**config.mk**
```make
export PLATFORM = ihp-sg13g2
export DESIGN_NAME = mips_run_controller
export DESIGN_NICKNAME = d
export VERILOG_FILES = /design/src/rtl/mips_ctrl_pkg.sv /design/src/rtl/ctrl_sat_counter.sv /design/src/rtl/mips_run_controller.sv
export SDC_FILE = /design/constraint.sdc
export NUM_CORES = 1
export LEC_CHECK = 0
export BUFFER_PORTS_ARGS = -buffer_cell sg13g2_buf_2
export CAP_MARGIN = 15
export CORE_MARGIN = 20
export CORE_UTILIZATION = 48
export DETAILED_ROUTE_END_ITERATION = 6
export PLACE_DENSITY_LB_ADDON = 0.3
export SYNTH_ARGS = -nofsm -noshare
export SYNTH_HDL_FRONTEND = slang
export SYNTH_SLANG_ARGS = --single-unit
```
**constraint.sdc**
```tcl
create_clock -name i_clk -period 1.3 [get_ports i_clk]
set_input_delay 0.065 -clock i_clk [delete_from_list [all_inputs] [get_ports i_clk]]
set_output_delay 0.065 -clock i_clk [all_outputs]
set_load 0.005 [all_outputs]
```
**src/rtl/mips_ctrl_pkg.sv**
```systemverilog
// Shared state encoding and parameter defaults for the MIPS run controller.
package mips_ctrl_pkg;

  typedef enum logic [2:0] {
    IDLE      = 3'd0,
    RUN       = 3'd1,
    STEP_WAIT = 3'd2,
    STEP_EXEC = 3'd3,
    DRAIN     = 3'd4,
    DONE      = 3'd5
  } ctrl_state_e;

  localparam logic [5:0] HALT_OPCODE_DEF  = 6'b111111;
  localparam int         DRAIN_CYCLES_DEF = 4;

endpackage

```
**src/rtl/ctrl_sat_counter.sv**
```systemverilog
// Up-counter with synchronous clear and active-low reset; holds at all-ones instead of wrapping.
module ctrl_sat_counter #(
  parameter int WIDTH = 32
) (
  input  logic             i_clk,
  input  logic             i_rst,
  input  logic             i_clear,
  input  logic             i_en,
  output logic [WIDTH-1:0] o_count
);

  logic [WIDTH-1:0] count_q, count_d;

  always_comb begin
    count_d = count_q;
    if (i_clear) begin
      count_d = '0;
    end else if (i_en && (count_q != '1)) begin
      count_d = count_q + WIDTH'(1);
    end
  end

  always_ff @(posedge i_clk) begin
    if (!i_rst) begin
      count_q <= '0;
    end else begin
      count_q <= count_d;
    end
  end

  assign o_count = count_q;

endmodule

```
**src/rtl/mips_run_controller.sv**
```systemverilog
// MIPS pipeline run controller: run/step sequencing, HALT detect, pipeline drain and cycle counting.
// Define MIPS_CTRL_WATCHDOG_EN to add a watchdog that forces a drain after WDOG_CYCLES advances.
module mips_run_controller
  import mips_ctrl_pkg::*;
#(
  parameter int                   LEN          = 32,
  parameter int                   NB_OPCODE    = 6,
  parameter logic [NB_OPCODE-1:0] HALT_OPCODE  = HALT_OPCODE_DEF,
  parameter int                   DRAIN_CYCLES = DRAIN_CYCLES_DEF,
  parameter int                   NB_CYCLES    = 32
`ifdef MIPS_CTRL_WATCHDOG_EN
  ,
  parameter int                   WDOG_CYCLES  = 65535
`endif
) (
  input  logic                 i_clk,
  input  logic                 i_rst,
  input  logic                 i_start,
  input  logic                 i_mode_step,
  input  logic                 i_step,
  input  logic [LEN-1:0]       i_instruction,
  output logic                 o_pipe_en,
  output logic                 o_pc_en,
  output logic                 o_running,
  output logic                 o_done,
  output logic                 o_timeout,
  output logic [NB_CYCLES-1:0] o_cycle_count,
  output logic [2:0]           o_state
);

  localparam int NB_DRAIN = $clog2(DRAIN_CYCLES + 1);

  ctrl_state_e         state_q, state_d;
  logic                mode_step_q, mode_step_d;
  logic [NB_DRAIN-1:0] drain_cnt_q, drain_cnt_d;
  logic                pipe_en_q, pipe_en_d;
  logic                pc_en_q, pc_en_d;
  logic                running_q, running_d;
  logic                done_q, done_d;
  logic                timeout_q, timeout_d;
  logic                halt_at_if;
  logic                wdog_hit;
  logic                unused_instr_bits;

  // HALT only counts while a fetch is enabled, so the frozen HALT word is never seen twice.
  assign halt_at_if = pc_en_q && (i_instruction[LEN-1 -: NB_OPCODE] == HALT_OPCODE);
  assign unused_instr_bits = ^i_instruction[LEN-NB_OPCODE-1:0];

`ifdef MIPS_CTRL_WATCHDOG_EN
  localparam int NB_WDOG = $clog2(WDOG_CYCLES + 1);
  logic [NB_WDOG-1:0] run_cnt;

  ctrl_sat_counter #(.WIDTH(NB_WDOG)) u_run_cnt (
    .i_clk   (i_clk),
    .i_rst   (i_rst),
    .i_clear (state_q == IDLE),
    .i_en    (pc_en_q),
    .o_count (run_cnt)
  );

  assign wdog_hit = pc_en_q && !halt_at_if && (run_cnt == NB_WDOG'(WDOG_CYCLES - 1));
`else
  assign wdog_hit = 1'b0;
`endif

  ctrl_sat_counter #(.WIDTH(NB_CYCLES)) u_cycle_cnt (
    .i_clk   (i_clk),
    .i_rst   (i_rst),
    .i_clear (state_q == IDLE),
    .i_en    (pipe_en_q),
    .o_count (o_cycle_count)
  );

  always_comb begin
    state_d     = state_q;
    mode_step_d = mode_step_q;
    drain_cnt_d = drain_cnt_q;
    timeout_d   = timeout_q | wdog_hit;
    unique case (state_q)
      IDLE: begin
        if (i_start) begin
          state_d     = i_mode_step ? STEP_WAIT : RUN;
          mode_step_d = i_mode_step;
        end
      end
      RUN: begin
        if (halt_at_if || wdog_hit) begin
          state_d     = DRAIN;
          drain_cnt_d = '0;
        end
      end
      STEP_WAIT: begin
        if (i_step) state_d = STEP_EXEC;
      end
      STEP_EXEC: begin
        if (halt_at_if || wdog_hit) begin
          state_d     = DRAIN;
          drain_cnt_d = '0;
        end else begin
          state_d = STEP_WAIT;
        end
      end
      DRAIN: begin
        if (pipe_en_q) begin
          drain_cnt_d = drain_cnt_q + NB_DRAIN'(1);
          if (drain_cnt_d == NB_DRAIN'(DRAIN_CYCLES)) state_d = DONE;
        end
      end
      DONE: begin
        state_d = DONE;
      end
      default: state_d = IDLE;
    endcase

    // A step pulse only advances the drain when it arrives in DRAIN itself.
    pc_en_d   = (state_d == RUN) || (state_d == STEP_EXEC);
    pipe_en_d = pc_en_d ||
                ((state_d == DRAIN) && (!mode_step_d || ((state_q == DRAIN) && i_step)));
    running_d = state_d inside {RUN, STEP_WAIT, STEP_EXEC, DRAIN};
    done_d    = (state_d == DONE);
  end

  always_ff @(posedge i_clk) begin
    if (!i_rst) begin
      state_q     <= IDLE;
      mode_step_q <= 1'b0;
      drain_cnt_q <= '0;
      pipe_en_q   <= 1'b0;
      pc_en_q     <= 1'b0;
      running_q   <= 1'b0;
      done_q      <= 1'b0;
      timeout_q   <= 1'b0;
    end else begin
      state_q     <= state_d;
      mode_step_q <= mode_step_d;
      drain_cnt_q <= drain_cnt_d;
      pipe_en_q   <= pipe_en_d;
      pc_en_q     <= pc_en_d;
      running_q   <= running_d;
      done_q      <= done_d;
      timeout_q   <= timeout_d;
    end
  end

  assign o_pipe_en = pipe_en_q;
  assign o_pc_en   = pc_en_q;
  assign o_running = running_q;
  assign o_done    = done_q;
  assign o_timeout = timeout_q;
  assign o_state   = state_q;

endmodule
```
**ihp-sg13g2_excerpts/config.mk**
```make
# Excerpt of ihp-sg13g2/config.mk
# The design's config.mk overrides what is set with ?=.
export DONT_USE_CELLS += \
sg13g2_lgcp_1 \
sg13g2_sighold \
sg13g2_slgcp_1 \
sg13g2_dfrbp_2
export IO_PLACER_V ?= Metal2
export IO_PLACER_H ?= Metal3
export MIN_ROUTING_LAYER    ?= Metal2
export MAX_ROUTING_LAYER    ?= Metal5
```
**ihp-sg13g2_excerpts/tech.lef**
```lef
# Excerpt of ihp-sg13g2/lef/sg13g2_tech.lef
LAYER Metal2
  TYPE ROUTING ;
  DIRECTION VERTICAL ;
  PITCH 0.48 ;
  WIDTH 0.20 ;
END Metal2
LAYER Metal3
  TYPE ROUTING ;
  DIRECTION HORIZONTAL ;
  PITCH 0.42 ;
  WIDTH 0.20 ;
END Metal3
LAYER Metal4
  TYPE ROUTING ;
  DIRECTION VERTICAL ;
  PITCH 0.48 ;
  WIDTH 0.20 ;
END Metal4
LAYER Metal5
  TYPE ROUTING ;
  DIRECTION HORIZONTAL ;
  PITCH 0.42 ;
  WIDTH 0.20 ;
END Metal5
# Excerpt of ihp-sg13g2/lef/sg13g2_stdcell.lef
SITE CoreSite
  CLASS CORE ;
  SIZE 0.48 BY 3.78 ;
END CoreSite
```
**ihp-sg13g2_excerpts/setRC.tcl**
```tcl
# Excerpt of ihp-sg13g2/setRC.tcl
# Resistance in kohm and capacitance in pF, per um of wire. Final timing uses extracted values instead.
set_layer_rc -layer Metal2 -resistance 2.53519E-03 -capacitance 1.69121E-04
set_layer_rc -layer Metal3 -resistance 1.54329E-03 -capacitance 1.82832E-04
set_layer_rc -layer Metal4 -resistance 6.31424E-04 -capacitance 1.66454E-04
set_layer_rc -layer Metal5 -resistance 6.84051E-04 -capacitance 8.57431E-05
set_wire_rc -signal -resistance 2.07259E-03 -capacitance 1.73072E-04
set_wire_rc -clock -resistance 2.48603E-03 -capacitance 1.44812E-04
```
**ihp-sg13g2_excerpts/cells.lib**
```liberty
/* Parts of the Liberty data used for synthesis and timing (excerpt, values as in the source). It
   holds, for a selection of cell families, the type with the most instances after synthesis of run
   1. Some cells of the worst setup path after layout of run 1 are included. Delay tables are given
   for some arcs of that path, cut to the rows and columns near its slews and loads. The other
   tables are samples, cut to their first index points. Other cells, attributes and tables are
   omitted. */
/* ihp-sg13g2/lib/sg13g2_stdcell_typ_1p20V_25C.lib */
library (sg13g2_stdcell_typ_1p20V_25C) {
  delay_model : table_lookup;
  capacitive_load_unit (1,pf);
  leakage_power_unit : "1pW";
  time_unit : "1ns";
  voltage_unit : "1V";
  input_threshold_pct_fall : 50;
  input_threshold_pct_rise : 50;
  nom_temperature : 25;
  nom_voltage : 1.2;
  output_threshold_pct_fall : 50;
  output_threshold_pct_rise : 50;
  slew_lower_threshold_pct_fall : 20;
  slew_lower_threshold_pct_rise : 20;
  slew_upper_threshold_pct_fall : 80;
  slew_upper_threshold_pct_rise : 80;
  operating_conditions (sg13g2_stdcell_typ_1p20V_25C) {
    process : 1;
    temperature : 25;
    voltage : 1.2;
  }
  lu_table_template (TIMING_DELAY_7x7ds1) {
    variable_1 : input_net_transition;
    variable_2 : total_output_net_capacitance;
  }
  power_lut_template (passive_POWER_7x1ds1) {
    variable_1 : input_transition_time;
  }
  cell (sg13g2_a21oi_1) {
    area : 9.072;
    cell_leakage_power : 114.477;
    pin (Y) {
      direction : "output";
      function : "!((A1*A2)+B1)";
    }
    pin (A1) {
      direction : "input";
      capacitance : 0.00301392;
      rise_capacitance : 0.00298592;
      fall_capacitance : 0.00304192;
    }
    pin (A2) {
      direction : "input";
      capacitance : 0.00304949;
      rise_capacitance : 0.00309582;
      fall_capacitance : 0.00300316;
    }
    pin (B1) {
      direction : "input";
      capacitance : 0.00287829;
      rise_capacitance : 0.0029488;
      fall_capacitance : 0.00280779;
    }
  }
  cell (sg13g2_and4_1) {
    area : 14.5152;
    pin (X) {
      direction : "output";
      function : "(A*B*C*D)";
      timing () {
        related_pin : "B";
        timing_sense : positive_unate;
        timing_type : combinational;
        cell_rise (TIMING_DELAY_7x7ds1) {
          index_1 ("0.0966, 0.174, 0.3294");
          index_2 ("0.001, 0.0234, 0.039");
          values ( \
            "0.157046, 0.240545, 0.285983", \
            "0.18056, 0.26552, 0.311143", \
            "0.217087, 0.304998, 0.350972" \
          );
        }
      }
    }
    pin (A) {
      direction : "input";
      capacitance : 0.00236977;
      rise_capacitance : 0.0023564;
      fall_capacitance : 0.00238314;
    }
    pin (B) {
      direction : "input";
      capacitance : 0.00249579;
      rise_capacitance : 0.00253026;
      fall_capacitance : 0.00246131;
    }
    pin (C) {
      direction : "input";
      capacitance : 0.00249119;
      rise_capacitance : 0.00253497;
      fall_capacitance : 0.00244741;
    }
    pin (D) {
      direction : "input";
      capacitance : 0.00249915;
      rise_capacitance : 0.00255237;
      fall_capacitance : 0.00244592;
    }
  }
  cell (sg13g2_buf_2) {
    area : 9.072;
    pin (X) {
      direction : "output";
      function : "A";
      timing () {
        related_pin : "A";
        timing_sense : positive_unate;
        timing_type : combinational;
        cell_fall (TIMING_DELAY_7x7ds1) {
          index_1 ("0.0186, 0.0966, 0.174, 0.3294");
          index_2 ("0.001, 0.0468");
          values ( \
            "0.0610477, 0.122568", \
            "0.0973287, 0.160149", \
            "0.121182, 0.185907", \
            "0.154834, 0.224317" \
          );
        }
      }
    }
    pin (A) {
      direction : "input";
      capacitance : 0.00261926;
      rise_capacitance : 0.002663;
      fall_capacitance : 0.00257552;
    }
  }
  cell (sg13g2_dfrbpq_1) {
    area : 48.9888;
    cell_leakage_power : 510.516;
    pin (Q) {
      direction : "output";
      function : "IQ";
      timing () {
        related_pin : "CLK";
        timing_sense : non_unate;
        timing_type : rising_edge;
        cell_rise (TIMING_DELAY_7x7ds1) {
          index_1 ("0.0186, 0.0966");
          index_2 ("0.001, 0.0234");
          values ( \
            "0.156312, 0.221556", \
            "0.193883, 0.259702" \
          );
        }
      }
    }
    pin (CLK) {
      direction : "input";
      capacitance : 0.00276968;
      rise_capacitance : 0.00296935;
      fall_capacitance : 0.00253673;
      internal_power () {
        rise_power (passive_POWER_7x1ds1) {
          index_1 ("0.0186, 0.0966");
          values ( \
            "0.0110468, 0.0106605" \
          );
        }
      }
    }
    pin (D) {
      direction : "input";
      capacitance : 0.00141962;
      rise_capacitance : 0.00140953;
      fall_capacitance : 0.00142972;
    }
    pin (RESET_B) {
      direction : "input";
      capacitance : 0.00508666;
      rise_capacitance : 0.00509659;
      fall_capacitance : 0.00507838;
    }
    ff (IQ,IQN) {
      clear : "RESET_B'";
      clocked_on : "CLK";
      next_state : "D";
    }
  }
  cell (sg13g2_nand3_1) {
    area : 9.072;
    pin (Y) {
      direction : "output";
      function : "!(A*B*C)";
      timing () {
        related_pin : "C";
        timing_sense : negative_unate;
        timing_type : combinational;
        cell_fall (TIMING_DELAY_7x7ds1) {
          index_1 ("0.0186, 0.0966, 0.174");
          index_2 ("0.001, 0.0234, 0.039");
          values ( \
            "0.0571511, 0.192513, 0.285443", \
            "0.0828929, 0.223763, 0.317191", \
            "0.099889, 0.250183, 0.344842" \
          );
        }
      }
    }
    pin (A) {
      direction : "input";
      capacitance : 0.00287977;
      rise_capacitance : 0.00291574;
      fall_capacitance : 0.0028438;
    }
    pin (B) {
      direction : "input";
      capacitance : 0.00300949;
      rise_capacitance : 0.00311491;
      fall_capacitance : 0.00290407;
    }
    pin (C) {
      direction : "input";
      capacitance : 0.00297917;
      rise_capacitance : 0.00310025;
      fall_capacitance : 0.00285809;
    }
  }
  cell (sg13g2_nor3_2) {
    area : 16.3296;
    pin (Y) {
      direction : "output";
      function : "!(A+B+C)";
      timing () {
        related_pin : "A";
        timing_sense : negative_unate;
        timing_type : combinational;
        cell_rise (TIMING_DELAY_7x7ds1) {
          index_1 ("0.0186, 0.0966");
          index_2 ("0.001, 0.0468");
          values ( \
            "0.0698204, 0.274513", \
            "0.0948904, 0.301871" \
          );
        }
      }
    }
    pin (A) {
      direction : "input";
      capacitance : 0.00575969;
      rise_capacitance : 0.00569391;
      fall_capacitance : 0.00582547;
    }
    pin (B) {
      direction : "input";
      capacitance : 0.0057518;
      rise_capacitance : 0.00575015;
      fall_capacitance : 0.00575344;
    }
    pin (C) {
      direction : "input";
      capacitance : 0.00557185;
      rise_capacitance : 0.00574315;
      fall_capacitance : 0.00540054;
    }
  }
  cell (sg13g2_o21ai_1) {
    area : 9.072;
    cell_leakage_power : 126.64;
    pin (Y) {
      direction : "output";
      function : "!((A1+A2)*B1)";
    }
    pin (A1) {
      direction : "input";
      capacitance : 0.00337155;
      rise_capacitance : 0.00346418;
      fall_capacitance : 0.00327892;
    }
    pin (A2) {
      direction : "input";
      capacitance : 0.0033406;
      rise_capacitance : 0.00352754;
      fall_capacitance : 0.00315366;
    }
    pin (B1) {
      direction : "input";
      capacitance : 0.00320963;
      rise_capacitance : 0.00329962;
      fall_capacitance : 0.00311964;
    }
  }
}
```
## Use of the excerpt's cells after synthesis of run 1

Cells by type:

| cell | number | area of all instances (um^2) |
|---|---|---|
| dfrbpq_1 | 43 | 2106.5 |
| a21oi_1 | 30 | 272.2 |
| o21ai_1 | 24 | 217.7 |
| nand3_1 | 15 | 136.1 |
| and4_1 | 6 | 87.1 |
| nor3_2 | 1 | 16.3 |
| other types (27) | 158 | 1514.9 |
| total | 277 | 4350.9 |

## Cell delays on the worst setup path of the routed design of run 1

Extracted parasitics: loads include the wires, and delays are computed at the effective capacitance, not at the whole load.

| launch | value |
|---|---|
| kind | flip-flop to flip-flop |
| clock arrival at the launching flip-flop | 0.2291 ns |

Arc by arc:

| cell | arc | transitions | wire delay to the input (ns) | input slew (ns) | fanout | output load (pF) | arc delay (ns) | output arrival (ns) |
|---|---|---|---|---|---|---|---|---|
| dfrbpq_1 | CLK -> Q | rise -> rise | 0.0000 | 0.0467 | 2 | 0.0059 | 0.1842 | 0.4133 |
| and4_2 | D -> X | rise -> rise | 0.0000 | 0.0348 | 4 | 0.0193 | 0.2134 | 0.6268 |
| nand3_1 | C -> Y | rise -> fall | 0.0004 | 0.0718 | 4 | 0.0175 | 0.1771 | 0.8042 |
| buf_2 | A -> X | fall -> fall | 0.0002 | 0.1731 | 3 | 0.0152 | 0.1409 | 0.9453 |
| nor3_2 | A -> Y | fall -> rise | 0.0001 | 0.0400 | 5 | 0.0252 | 0.1852 | 1.1306 |
| and4_1 | B -> X | rise -> rise | 0.0003 | 0.1881 | 1 | 0.0072 | 0.2075 | 1.3383 |
| nor3_2 | C -> Y | rise -> fall | 0.0000 | 0.0554 | 1 | 0.0040 | 0.0363 | 1.3747 |

| at the end point | value |
|---|---|
| arrival | 1.3747 ns |
| required time | 1.4063 ns |
| path slack | 0.0316 ns |

==> tab_implementation.tex, run 1 <==
\begin{tabular}{lr}
\hline
Metric & Value \\
\hline
\multicolumn{2}{l}{\textbf{Outcome}} \\
\quad Status & finished clean \\
\multicolumn{2}{l}{\textbf{STA}} \\
\quad Finish-stage setup viols & 0 \\
\quad Worst-Margin Slew & 241.2 ps \\
\quad Setup Skew & 4.688 ps \\
\quad Tightest slew margin relative to the limit & 0.9038 \\
\quad Setup TNS & 0 ps \\
\quad RSZ-0062 raised after global routing & yes \\
\quad Final number of hold-violating endpoints & 0 \\
\quad Clock period minus worst slack & 1268 ps \\
\quad Fmax & slightly below 800 MHz \\
\quad Final Max Tran Viols & 0 \\
\quad Share of the clock period used by the worst path & 0.9757 \\
\quad Number of max-fanout violations in the final report & 0 \\
\multicolumn{2}{l}{\textbf{Clock network}} \\
\quad CTS buffer count & 9 \\
\quad CTS tree & built \\
\quad Sinks on the clock net & 43 \\
\quad Worst-case clock buffer depth & 2 \\
\quad Clock-pin slew on the worst setup and hold paths & 50 ps \\
\quad Clock Tree Root & sg13g2\_buf\_4 \\
\quad H-Tree Level Count & 3 \\
\quad Total of hold buffers inserted after clock tree synthesis & 0 \\
\quad Clock insertion delay at the later pin of the skew report & between 200 and 250 ps \\
\multicolumn{2}{l}{\textbf{Setup path}} \\
\quad Kind of launch point of the worst setup path & flip-flop \\
\quad Path depth of the worst reg2reg path & 6 \\
\quad Max Fanout on Critical Path & 5 \\
\quad Classification of the worst setup path & reg2reg \\
\quad Worst r2r dst & u\_cycle\_cnt.o\_count[30]\$\_SDFFE\_PP0P\_ \\
\quad WP data required & roughly 1400 ps \\
\quad Data arrival at the endpoint of the critical path & 1370 ps \\
\quad R2R setup slack & 30 ps \\
\quad FF-to-FF Start & u\_cycle\_cnt.o\_count[15]\$\_SDFFE\_PP0P\_ \\
\quad Nature of the critical path endpoint & flip-flop \\
\multicolumn{2}{l}{\textbf{Finish}} \\
\quad Ant. Diodes & 0 \\
\quad Fillers & 436 \\
\quad Net count, final & 462 \\
\quad Layout Area Growth over Synthesis & 30.03\% \\
\quad Final core area utilization & 0.6561 \\
\quad Share of post-route cells with drive strength above 1 & 0.1916 \\
\multicolumn{2}{l}{\textbf{Global route}} \\
\quad Global-route wire length before repair & between 10,000 and 15,000 um \\
\quad Overall overflow remaining after global route & 0 \\
\quad Total track usage & 0.06870 \\
\quad Initial antenna violation count & 0 \\
\quad Via count of the first global-routing pass & between 2,000 and 2,500 \\
\quad Pin count of the biggest net entering global routing & 9 \\
\multicolumn{2}{l}{\textbf{Synthesis}} \\
\quad Number of distinct library cell variants in the gate-level netlist after synthesis & 33 \\
\quad Post-synthesis cell area & 4351 um\^{}2 \\
\quad Warnings, synthesis & 1 \\
\quad Post-synthesis instance total & 277 \\
\quad Part of the Yosys area used for sequential elements & 0.4842 \\
\quad Flop and latch count out of synthesis & 43 \\
\quad Top cells by area in the synthesized netlist & sg13g2\_dfrbpq\_1 48\%, sg13g2\_a21oi\_1 6.3\%, sg13g2\_o21ai\_1 5.0\% \\
\quad Cell type with the largest total area after synthesis & sg13g2\_dfrbpq\_1 \\
\quad Mean cell area of the mapped netlist & 15.71 um\^{}2 \\
\quad Area share of the largest cell type after synthesis & 0.4842 \\
\multicolumn{2}{l}{\textbf{Drt}} \\
\quad DRC violation count after routing & 0 \\
\quad Average routed wire per standard cell & 21.18 um \\
\quad Number of DRC violations after detailed-routing iteration 0 & approximately 130 \\
\quad Ratio of routed vias to standard cells & approximately 5.6 \\
\quad Drt first pass iters & 4 \\
\quad Number of vias after detailed routing & around 2,400 \\
\quad Sum of routed wire length over all layers & 9066 um \\
\quad Number of routed nets with antenna violations & 0 \\
\multicolumn{2}{l}{\textbf{Power}} \\
\quad Part of the power in registers & 0.719 \\
\quad Combinational group share of total power & 0.056 \\
\quad Switching power of the nets & approximately 400 uW \\
\quad Switching share of total power & 0.1601 \\
\quad Static power due to leakage & 211.4 nW \\
\quad Peak VDD IR & 3.983 mV \\
\quad Internal power & 2.137 mW \\
\quad Overall power consumption & 2.545 mW \\
\quad Share of power burned in the clock network & 0.226 \\
\quad Total power density per cell area & around 450 nW/um\^{}2 \\
\multicolumn{2}{l}{\textbf{Place}} \\
\quad \# port buffers & 49 \\
\quad Half-perimeter wire length after detailed placement & approximately 7100 um \\
\quad Placer congestion estimate & between 0.5 and 0.6 \\
\multicolumn{2}{l}{\textbf{Floorplanning}} \\
\quad Floorplan Core Area & 8622 um\^{}2 \\
\quad Number of standard-cell rows in the floorplan & 24 \\
\quad Total number of tap cells & 0 \\
\quad Die Span Y & between 100 and 150 um \\
\quad Horizontal die dimension & 135.2 um \\
\quad Die footprint & 18,280 um\^{}2 \\
\quad Effective utilization at floorplan & 0.5046 \\
\quad I/O pins & 77 \\
\multicolumn{2}{l}{\textbf{Worst hold path}} \\
\quad Classification of the worst-slack hold path & in2reg \\
\quad Hold Path Stages & 2 \\
\quad Worst-case hold path end point & drain\_cnt\_q[2]\$\_SDFFE\_PN0P\_ \\
\quad Startpoint of the tightest hold check path & i\_rst \\
\multicolumn{2}{l}{\textbf{Run}} \\
\quad Max-cap check violation count & 0 \\
\hline
\end{tabular}
-- repair_timing --
action                                 in CTS  in global routing
gates resized for setup                     2                 18
setup endpoints to repair                   3                 24
endpoints found under the hold margin       0                  0
pin swaps                                   1                 22
setup buffers                               1                 14
-- through the flow --
stage | hold WS (ps) | std cells | area, um^2 | setup slack (ps)
floorplan | 220.1 | 319 | 4658 | 0.08660
global placement | 263.2 | 399 | 5302 | 27.04
detailed placement | 264.1 | 399 | 5302 | -11.90
CTS | 16.04 | 414 | 5476 | 8.087
global route | 0.1430 | 428 | 5657 | -39.39
finish | 24.07 | 428 | 5657 | 31.55
-- power by group through the flow --
stage	logic, mW	registers [mW]	clock network (mW)
after detailed placement	0.140	1.85	0
final	0.142	1.83	0.575
after floorplan	0.0874	1.85	0
after CTS	0.140	1.83	0.595
after global placement	0.137	1.85	0
after global routing	0.161	1.83	0.659
-- area by class of cell --
type | count | area, um^2 | share of cell area
Sequential cell | 43 | 2112 | 0.3733
Multi-Input combinational cell | 205 | 2068 | 0.3656
Timing Repair Buffer | 109 | 929.0 | 0.1642
Tie cell | 44 | 319.3 | 0.05645
Clock buffer | 9 | 130.6 | 0.02309
Inverter | 13 | 70.76 | 0.01251
Clock inverter | 5 | 27.22 | 0.004811
-- worst max-delay path: stages, from the launching register on --
cell,delay (ps)
sg13g2_dfrbpq_1,180
sg13g2_and4_2,210
sg13g2_nand3_1,180
sg13g2_buf_2,140
sg13g2_nor3_2,190
sg13g2_and4_1,210
sg13g2_nor3_2,40
-- logic make-up after synthesis --
| logic type | synth area share |
|---|---|
| AO/OA/AOI/OAI | 0.1268 |
| XOR/XNOR | 0.01001 |
| buffers and inverters | 0.04671 |
| flip-flops | 0.4842 |
| multiplexers | 0.008340 |
| other | 0.003336 |
| AND/OR/NAND/NOR | 0.3207 |
-- layout by cell type, fill, tap and decap left out, types with 3 or more instances in the layout --
| cell type | synthesis | routed |
|---|---|---|
| sg13g2_buf_4 | 2 | 10 |
| sg13g2_dfrbpq_1 | 43 | 40 |
| sg13g2_buf_2 | 0 | 54 |
| sg13g2_nand3_1 | 15 | 15 |
| sg13g2_nor4_1 | 7 | 6 |
| sg13g2_or3_2 | 3 | 3 |
| sg13g2_nand2b_1 | 6 | 6 |
| sg13g2_and4_1 | 6 | 5 |
| sg13g2_and3_1 | 5 | 4 |
| sg13g2_nor2_1 | 19 | 19 |
| sg13g2_and2_1 | 4 | 4 |
| sg13g2_nand2_1 | 15 | 15 |
| sg13g2_nand4_1 | 11 | 11 |
| sg13g2_dfrbpq_2 | 0 | 3 |
| sg13g2_a21oi_1 | 30 | 29 |
| sg13g2_nor2b_1 | 10 | 10 |
| sg13g2_o21ai_1 | 24 | 24 |
| sg13g2_tiehi | 1 | 43 |
| sg13g2_or3_1 | 12 | 12 |
| sg13g2_nor3_1 | 19 | 16 |
| sg13g2_or2_1 | 4 | 3 |
| sg13g2_nor3_2 | 1 | 4 |
| sg13g2_buf_1 | 11 | 52 |
| sg13g2_inv_1 | 13 | 18 |
-- synthesized netlist by cell type (all sizes together) --
library cell and instances:
or3 15, nor4 8, buf 14, tiehi 1, a221oi 1, and4 6
nand3b 1, or4 2, nand4 11, inv 13, nand3 15, a22oi 2
nand2 15, xor2 1, or2 4, dfrbpq 43, a21o 2, nand2b 6
nor2 19, mux2 2, and2 4, xnor2 2, o21ai 24, and3 5
a21oi 30, nor3 20, nor2b 10, tielo 1
-- sequential cells by signal (all words and copies together), names as in the netlist --
signal,cells
drain_cnt_q,3
u_cycle_cnt.o_count,32
o_state,3
mode_step_q,1
o_done,1
o_pc_en,1
o_pipe_en,1
o_running,1
-- how the worst max path moves through the flow --
| stage | to | start | depth (start not counted) | slack (ps) |
|---|---|---|---|---|
| after floorplan | u_cycle_cnt.o_count[28]$_SDFFE_PP0P_ | o_pipe_en$_SDFF_PN0_ | 6 | 0.09 |
| after global placement | u_cycle_cnt.o_count[10]$_SDFFE_PP0P_ | u_cycle_cnt.o_count[10]$_SDFFE_PP0P_ | 7 | 30 |
| after detailed placement | u_cycle_cnt.o_count[11]$_SDFFE_PP0P_ | u_cycle_cnt.o_count[10]$_SDFFE_PP0P_ | 7 | -10 |
| after CTS | u_cycle_cnt.o_count[27]$_SDFFE_PP0P_ | u_cycle_cnt.o_count[18]$_SDFFE_PP0P_ | 6 | 8 |
| after global routing | u_cycle_cnt.o_count[30]$_SDFFE_PP0P_ | u_cycle_cnt.o_count[15]$_SDFFE_PP0P_ | 6 | -40 |
| final | u_cycle_cnt.o_count[30]$_SDFFE_PP0P_ | u_cycle_cnt.o_count[15]$_SDFFE_PP0P_ | 6 | 30 |
-- per-layer routing --
metal	up-vias	wire length (um)	track usage
Metal1	1281	-	-
Metal3	55	3582	0.09707
Metal4	0	289	0
Metal2	1044	5194	0.1893
Metal5	-	0	0
(Power assumes the default switching activity.)
==> run 2: changes to the inputs <==
--- a/config.mk
+++ b/config.mk
@@ -7,8 +7,10 @@
 export LEC_CHECK = 0
 export BUFFER_PORTS_ARGS = -buffer_cell sg13g2_buf_2
 export CAP_MARGIN = 15
+export CELL_PAD_IN_SITES_DETAIL_PLACEMENT = 0
+export CELL_PAD_IN_SITES_GLOBAL_PLACEMENT = 2
 export CORE_MARGIN = 20
-export CORE_UTILIZATION = 48
+export CORE_UTILIZATION = 30
 export DETAILED_ROUTE_END_ITERATION = 6
 export PLACE_DENSITY_LB_ADDON = 0.3
 export SYNTH_ARGS = -nofsm -noshare
==> run 2 against run 1 <==
- fmax grew 2.4%
- first-iteration DRC count shrank 42%
- clock skew up 4.1 ps
- worst hold slack improved by 3.8 ps
- core utilization decreased by 25 points
- power up 1.0%
- global-route usage is 1.8 points lower
- critical path type unchanged
- critical endpoint is now u_cycle_cnt.o_count[24]$_SDFFE_PP0P_
- highest routed layer unchanged
==> tab_implementation.tex, run 2 (same netlist as run 1, synthesis figures left out) <==
\begin{tabular}{lr}
\hline
Metric & Value \\
\hline
\multicolumn{2}{l}{\textbf{STA}} \\
\quad Final number of hold-violating endpoints & 0 (unchanged) \\
\quad Worst-Margin Slew & 289.0 ps (+47.74 ps) \\
\quad Tightest slew margin relative to the limit & 0.8848 (-0.01904) \\
\quad RSZ-0062 raised after global routing & yes \\
\quad Setup Skew & 8.816 ps (+4.128 ps) \\
\quad Final hold slack & 27.92 ps (+3.850 ps) \\
\quad Finish-stage setup viols & 0 (unchanged) \\
\quad Share of the clock period used by the worst path & 0.9532 (-0.02253) \\
\quad Number of max-fanout violations in the final report & 0 (unchanged) \\
\quad Final critical-path setup slack & 60.84 ps (+29.29 ps) \\
\quad Clock period minus worst slack & 1239 ps (-29.29 ps) \\
\quad Final Max Tran Viols & 0 (unchanged) \\
\quad Fmax & 807.0 MHz (+2.4\%) \\
\quad Setup TNS & 0 ps (unchanged) \\
\multicolumn{2}{l}{\textbf{Place}} \\
\quad DP Worst Slack & 25.07 ps (+36.97 ps) \\
\quad Number of cells after detailed placement & 410 (+2.8\%) \\
\quad \# port buffers & 49 (unchanged) \\
\quad Placer congestion estimate & 0.4885 (-2.6\%) \\
\quad Half-perimeter wire length after detailed placement & 7308 um (+2.7\%) \\
\quad Cell Area, Placed & 5416 um\^{}2 (+2.2\%) \\
\multicolumn{2}{l}{\textbf{Clock network}} \\
\quad Clock insertion delay at the later pin of the skew report & 240 ps (about the same) \\
\quad Total of hold buffers inserted after clock tree synthesis & 0 (unchanged) \\
\quad Clock-pin slew on the worst setup and hold paths & 50 ps (about the same) \\
\quad CTS tree & built \\
\quad Clock Tree Root & sg13g2\_buf\_4 \\
\quad H-Tree Level Count & 3 (unchanged) \\
\quad Sinks on the clock net & 43 (unchanged) \\
\quad Worst-case clock buffer depth & 2 (unchanged) \\
\quad CTS buffer count & 9 (unchanged) \\
\multicolumn{2}{l}{\textbf{Global route}} \\
\quad Pin count of the biggest net entering global routing & 9 (unchanged) \\
\quad Overall overflow remaining after global route & 0 (unchanged) \\
\quad Total track usage & 0.05061 (-0.01809) \\
\quad Via count of the first global-routing pass & 2,362 (+2.2\%) \\
\quad Global-route wire length before repair & 14,780 um (+5.8\%) \\
\quad Initial antenna violation count & 0 (unchanged) \\
\multicolumn{2}{l}{\textbf{Finish}} \\
\quad Max FFs per register & 32 (unchanged) \\
\quad Share of post-route cells with drive strength above 1 & 0.2133 (+0.02171) \\
\quad Storage element area & 2110 um\^{}2 (about the same) \\
\quad Fillers & 926 (+110\%) \\
\quad Final non-filler cell total & 436 (+1.9\%) \\
\quad Final standard cell area without fillers & 5743 um\^{}2 (+1.5\%) \\
\quad Ant. Diodes & 0 (unchanged) \\
\quad Final core area utilization & 0.4084 (-0.2478) \\
\quad Total area of multi-input combinational cells & 2070 um\^{}2 (about the same) \\
\quad Most frequent standard cell in the layout excluding fill and tap cells & sg13g2\_buf\_2 \\
\quad Commonest non-fill, non-tap cells in the layout & 62 x sg13g2\_buf\_2, 49 x sg13g2\_buf\_1, 43 x sg13g2\_tiehi \\
\quad Layout Area Growth over Synthesis & 31.99\% \\
\quad Net count, final & 470 (+1.7\%) \\
\multicolumn{2}{l}{\textbf{Drt}} \\
\quad Ratio of routed vias to standard cells & 5.312 (-4.5\%) \\
\quad Number of vias after detailed routing & 2,316 (-2.7\%) \\
\quad Sum of routed wire length over all layers & 9300 um (+2.6\%) \\
\quad Drt first pass iters & 4 (unchanged) \\
\quad Number of DRC violations after detailed-routing iteration 0 & 74 (-42\%) \\
\quad DRC violation count after routing & 0 (unchanged) \\
\quad Number of routed nets with antenna violations & 0 (unchanged) \\
\quad Average routed wire per standard cell & 21.33 um (+0.70\%) \\
\multicolumn{2}{l}{\textbf{Setup path}} \\
\quad Nature of the critical path endpoint & flip-flop \\
\quad Data arrival at the endpoint of the critical path & 1360 ps (about the same) \\
\quad WP data required & 1420 ps (about the same) \\
\quad Classification of the worst setup path & reg2reg \\
\quad Max Fanout on Critical Path & 5 (unchanged) \\
\quad Kind of launch point of the worst setup path & flip-flop \\
\multicolumn{2}{l}{\textbf{Floorplanning}} \\
\quad Horizontal die dimension & 160.4 um (+19\%) \\
\quad Die Span Y & 160.4 um (+19\%) \\
\quad Die footprint & 25,740 um\^{}2 (+41\%) \\
\quad I/O pins & 77 (unchanged) \\
\quad Floorplan Core Area & 14,060 um\^{}2 (+63\%) \\
\quad Number of standard-cell rows in the floorplan & 31 (+29\%) \\
\quad Total number of tap cells & 0 (unchanged) \\
\quad Effective utilization at floorplan & 0.3094 (-0.1952) \\
\multicolumn{2}{l}{\textbf{Power}} \\
\quad Overall power consumption & 2.571 mW (+1.0\%) \\
\quad Total power density per cell area & 447.8 nW/um\^{}2 (-0.45\%) \\
\quad Peak VDD IR & 3.741 mV (-6.1\%) \\
\quad Static power due to leakage & 533.5 nW (+150\%) \\
\multicolumn{2}{l}{\textbf{Worst hold path}} \\
\quad Classification of the worst-slack hold path & in2reg \\
\multicolumn{2}{l}{\textbf{Outcome}} \\
\quad Status & finished clean \\
\multicolumn{2}{l}{\textbf{Run}} \\
\quad Max-cap check violation count & 0 (unchanged) \\
\hline
\end{tabular}
==> run 2: where the power goes <==
group | internal [mW] | total [mW] | switching, mW
sequential | 1.81 | 1.83 | 0.0126
clock | 0.266 | 0.588 | 0.321
combinational | 0.0667 | 0.157 | 0.0902
==> run 2: area by class of cell <==
cell class,count,share of cell area
clock buffers,9,0.02275
clock inverters,5,0.004739
inverters,13,0.01232
multi-input cells,205,0.3605
flip-flops and latches,43,0.3675
tie cells,44,0.05561
repair buffers,117,0.1766
==> run 2: repair_timing <==
item                       CTS  global route
gates resized for setup      0            20
setup buffers                0            12
setup endpoints to repair    0            29
==> run 2: routing by layer <==
| metal | routed length, um | GRT usage | up-vias | part of all wire |
|---|---|---|---|---|
| Metal5 | 0 | 0 | - | 0 |
| Metal4 | 68 | 0 | 0 | 0.0073 |
| Metal3 | 4046 | 0.08178 | 24 | 0.44 |
| Metal2 | 5185 | 0.1257 | 995 | 0.56 |
| Metal1 | - | - | 1297 | - |
==> run 2: final timing paths <==
path                                        start                                    to  slack, ps  cells after the start
max reg2reg   u_cycle_cnt.o_count[3]$_SDFFE_PP0P_  u_cycle_cnt.o_count[24]$_SDFFE_PP0P_         60                      7
max           u_cycle_cnt.o_count[3]$_SDFFE_PP0P_  u_cycle_cnt.o_count[24]$_SDFFE_PP0P_         60                      7
min                                         i_rst                 o_state[1]$_SDFF_PN0_         30                      3
min reg2reg  u_cycle_cnt.o_count[13]$_SDFFE_PP0P_  u_cycle_cnt.o_count[13]$_SDFFE_PP0P_        340                      2
==> run 2: critical path: stages, from the launching register on <==
cell             delay [ps]
sg13g2_dfrbpq_1         190
sg13g2_nand3_1          160
sg13g2_or3_1            190
sg13g2_buf_4             90
sg13g2_or4_1            250
sg13g2_buf_1             90
sg13g2_o21ai_1           80
sg13g2_a21oi_1           70
==> run 3: changes to the inputs <==
--- a/config.mk
+++ b/config.mk
@@ -9,6 +9,7 @@
 export CAP_MARGIN = 15
 export CELL_PAD_IN_SITES_DETAIL_PLACEMENT = 0
 export CELL_PAD_IN_SITES_GLOBAL_PLACEMENT = 2
+export CORE_ASPECT_RATIO = 1.2
 export CORE_MARGIN = 20
 export CORE_UTILIZATION = 30
 export DETAILED_ROUTE_END_ITERATION = 6
==> run 3 against run 2 <==
- routed wire length decreased by 0.28%
- register-to-register slack got worse by 30 ps
- fmax decreased by 2.2%
- flip-flop and latch count unchanged
- sequential power about the same
- largest cell class unchanged
- power decreased by 0.85%
- cell count decreased by 0.92%
==> tab_implementation.tex, run 3 (same netlist as run 1, synthesis figures left out) <==
\begin{tabular}{lr}
\hline
Metric & Value \\
\hline
\multicolumn{2}{l}{\textbf{Setup path}} \\
\quad Slowest cell on crit path & sg13g2\_and4\_1 \\
\quad Levels on crit path & 7 (unchanged) \\
\quad Data arrival at the endpoint of the critical path & 1380 ps (+20 ps) \\
\quad WP data required & 1410 ps (about the same) \\
\quad Cells along the critical path & nand4\_1, buf\_2, or2\_1, buf\_2, nor3\_2, and4\_1, nor3\_2 \\
\quad Family with the most delay on the worst path & simple AND/OR/NAND/NOR gates \\
\quad Path depth of the worst reg2reg path & 7 (unchanged) \\
\quad Longest individual stage delay on the worst path & 200 ps (-50 ps) \\
\quad Classification of the worst setup path & reg2reg \\
\quad Kind of launch point of the worst setup path & flip-flop \\
\quad Max Fanout on Critical Path & 5 (unchanged) \\
\quad Nature of the critical path endpoint & flip-flop \\
\quad Critical path buffers and inverters & 2 (unchanged) \\
\multicolumn{2}{l}{\textbf{Floorplanning}} \\
\quad Number of standard-cell rows in the floorplan & 34 (+9.7\%) \\
\quad Effective utilization at floorplan & 0.3093 (about the same) \\
\quad Die footprint & 25,780 um\^{}2 (+0.15\%) \\
\quad Total number of tap cells & 0 (unchanged) \\
\quad Die Span Y & 171.9 um (+7.2\%) \\
\quad Floorplan Core Area & 14,070 um\^{}2 (about the same) \\
\quad I/O pins & 77 (unchanged) \\
\quad Horizontal die dimension & 149.9 um (-6.5\%) \\
\multicolumn{2}{l}{\textbf{Global route}} \\
\quad Global-route wire length before repair & 14,360 um (-2.9\%) \\
\quad Pin count of the biggest net entering global routing & 9 (unchanged) \\
\quad Via count of the first global-routing pass & 2,284 (-3.3\%) \\
\quad Overall overflow remaining after global route & 0 (unchanged) \\
\quad Initial antenna violation count & 0 (unchanged) \\
\quad Total track usage & 0.05041 (-0.0001945) \\
\multicolumn{2}{l}{\textbf{STA}} \\
\quad Finish-stage setup viols & 0 (unchanged) \\
\quad Tightest slew margin relative to the limit & 0.9021 (+0.01730) \\
\quad Share of the clock period used by the worst path & 0.9747 (+0.02153) \\
\quad Final number of hold-violating endpoints & 0 (unchanged) \\
\quad RSZ-0062 raised after global routing & yes \\
\quad Setup Skew & 7.362 ps (-1.454 ps) \\
\quad Fmax & 789.2 MHz (-2.2\%) \\
\quad Worst-Margin Slew & 245.6 ps (-43.39 ps) \\
\quad Number of max-fanout violations in the final report & 0 (unchanged) \\
\quad Final Max Tran Viols & 0 (unchanged) \\
\quad Final critical-path setup slack & 32.85 ps (-27.99 ps) \\
\quad Clock period minus worst slack & 1267 ps (+27.99 ps) \\
\quad Setup TNS & 0 ps (unchanged) \\
\quad Final hold slack & 48.58 ps (+20.66 ps) \\
\multicolumn{2}{l}{\textbf{Power}} \\
\quad Static power due to leakage & 537.7 nW (+0.79\%) \\
\quad Total power density per cell area & 445.1 nW/um\^{}2 (-0.60\%) \\
\quad Overall power consumption & 2.549 mW (-0.85\%) \\
\quad Peak VDD IR & 4.021 mV (+7.5\%) \\
\multicolumn{2}{l}{\textbf{Drt}} \\
\quad Number of routed nets with antenna violations & 0 (unchanged) \\
\quad DRC violation count after routing & 0 (unchanged) \\
\quad Number of DRC violations after detailed-routing iteration 0 & 105 (+42\%) \\
\quad Number of vias after detailed routing & 2,286 (-1.3\%) \\
\quad Drt first pass iters & 4 (unchanged) \\
\quad Sum of routed wire length over all layers & 9274 um (-0.28\%) \\
\quad Average routed wire per standard cell & 21.47 um (+0.64\%) \\
\quad Ratio of routed vias to standard cells & 5.292 (-0.38\%) \\
\multicolumn{2}{l}{\textbf{Clock network}} \\
\quad H-Tree Level Count & 3 (unchanged) \\
\quad Clock-pin slew on the worst setup and hold paths & 40 ps (about the same) \\
\quad Clock Tree Root & sg13g2\_buf\_4 \\
\quad CTS tree & built \\
\quad Sinks on the clock net & 43 (unchanged) \\
\quad Clock insertion delay at the later pin of the skew report & 230 ps (about the same) \\
\quad Worst-case clock buffer depth & 2 (unchanged) \\
\quad CTS buffer count & 9 (unchanged) \\
\quad Total of hold buffers inserted after clock tree synthesis & 0 (unchanged) \\
\multicolumn{2}{l}{\textbf{Worst hold path}} \\
\quad Hold Path Stages & 3 (unchanged) \\
\quad Classification of the worst-slack hold path & in2reg \\
\multicolumn{2}{l}{\textbf{Finish}} \\
\quad Ant. Diodes & 0 (unchanged) \\
\quad Final core area utilization & 0.4073 (-0.001137) \\
\quad Net count, final & 466 (-0.85\%) \\
\quad Share of post-route cells with drive strength above 1 & 0.2130 (-0.0003398) \\
\quad Layout Area Growth over Synthesis & 31.65\% \\
\quad Commonest non-fill, non-tap cells in the layout & 59 x sg13g2\_buf\_2, 50 x sg13g2\_buf\_1, 43 x sg13g2\_tiehi \\
\quad Max FFs per register & 32 (unchanged) \\
\quad Fillers & 915 (-1.2\%) \\
\quad Most frequent standard cell in the layout excluding fill and tap cells & sg13g2\_buf\_2 \\
\multicolumn{2}{l}{\textbf{Run}} \\
\quad Max-cap check violation count & 0 (unchanged) \\
\multicolumn{2}{l}{\textbf{Place}} \\
\quad DP Worst Slack & -21.63 ps (-46.70 ps) \\
\quad \# port buffers & 49 (unchanged) \\
\quad Half-perimeter wire length after detailed placement & 7378 um (+0.96\%) \\
\quad Placer congestion estimate & 0.5114 (+4.7\%) \\
\multicolumn{2}{l}{\textbf{Outcome}} \\
\quad Status & finished clean \\
\hline
\end{tabular}
## run 3: changes by cell type in the layout (fill, tap and decap cells not counted), moves of 2 or more
cell             before  now
sg13g2_a21oi_1       26   28
sg13g2_a21oi_2        4    2
sg13g2_buf_2         62   59
sg13g2_buf_4         14   11
sg13g2_dfrbpq_1      41   38
sg13g2_dfrbpq_2       2    5
sg13g2_nor4_1         6    4
sg13g2_nor4_2         2    4
## run 3: routing by layer
metal   wire length [um]  global-route usage  up-vias  part of all wire
Metal5                 0                   0        -                 0
Metal4                76                   0        0            0.0082
Metal1                 -                   -     1292                 -
Metal3              3524             0.07106       17              0.38
Metal2              5674              0.1387      977              0.61
## run 3: where the power goes
| part | internal [mW] | switching [mW] |
|---|---|---|
| clock | 0.266 | 0.312 |
| sequential | 1.82 | 0.0129 |
| combinational | 0.0553 | 0.0875 |
| total | 2.14 | 0.412 |
## run 3: per-stage QoR
step	instance area [um^2]	std cells
after floorplan	4658	319
after global placement	5378	408
after detailed placement	5378	408
after CTS	5536	422
after global routing	5728	432
final	5728	432
## run 3: final cells by class
cell class	instances	area (um^2)	area share
sequential	43	2116	0.3693
multi-input combinational	205	2090	0.3649
timing repair buffer	113	974.3	0.1701
tie	44	319.3	0.05575
clock buffer	9	130.6	0.02281
inverter	13	70.76	0.01235
clock inverter	5	27.22	0.004751
## run 3: what timing repair did
item / 4_1_cts / 5_1_grt
resized for setup: 1 / 23
pin swaps: 2 / 13
setup buffers: 0 / 10
setup endpoints to repair: 8 / 25
## run 3: worst paths after layout
kind | start | to | slack, ps
setup reg to reg | u_cycle_cnt.o_count[10]$_SDFFE_PP0P_ | u_cycle_cnt.o_count[29]$_SDFFE_PP0P_ | 30
hold / removal | i_rst | o_state[1]$_SDFF_PN0_ | 50
setup / recovery | u_cycle_cnt.o_count[10]$_SDFFE_PP0P_ | u_cycle_cnt.o_count[29]$_SDFFE_PP0P_ | 30
hold reg to reg | u_cycle_cnt.o_count[13]$_SDFFE_PP0P_ | u_cycle_cnt.o_count[13]$_SDFFE_PP0P_ | 320
## run 3: worst reg2reg max path, stage delays in order (launching register included)
cell	delay (ps)
sg13g2_dfrbpq_1	190
sg13g2_nand4_1	180
sg13g2_buf_2	130
sg13g2_or2_1	140
sg13g2_buf_2	100
sg13g2_nor3_2	180
sg13g2_and4_1	200
sg13g2_nor3_2	30
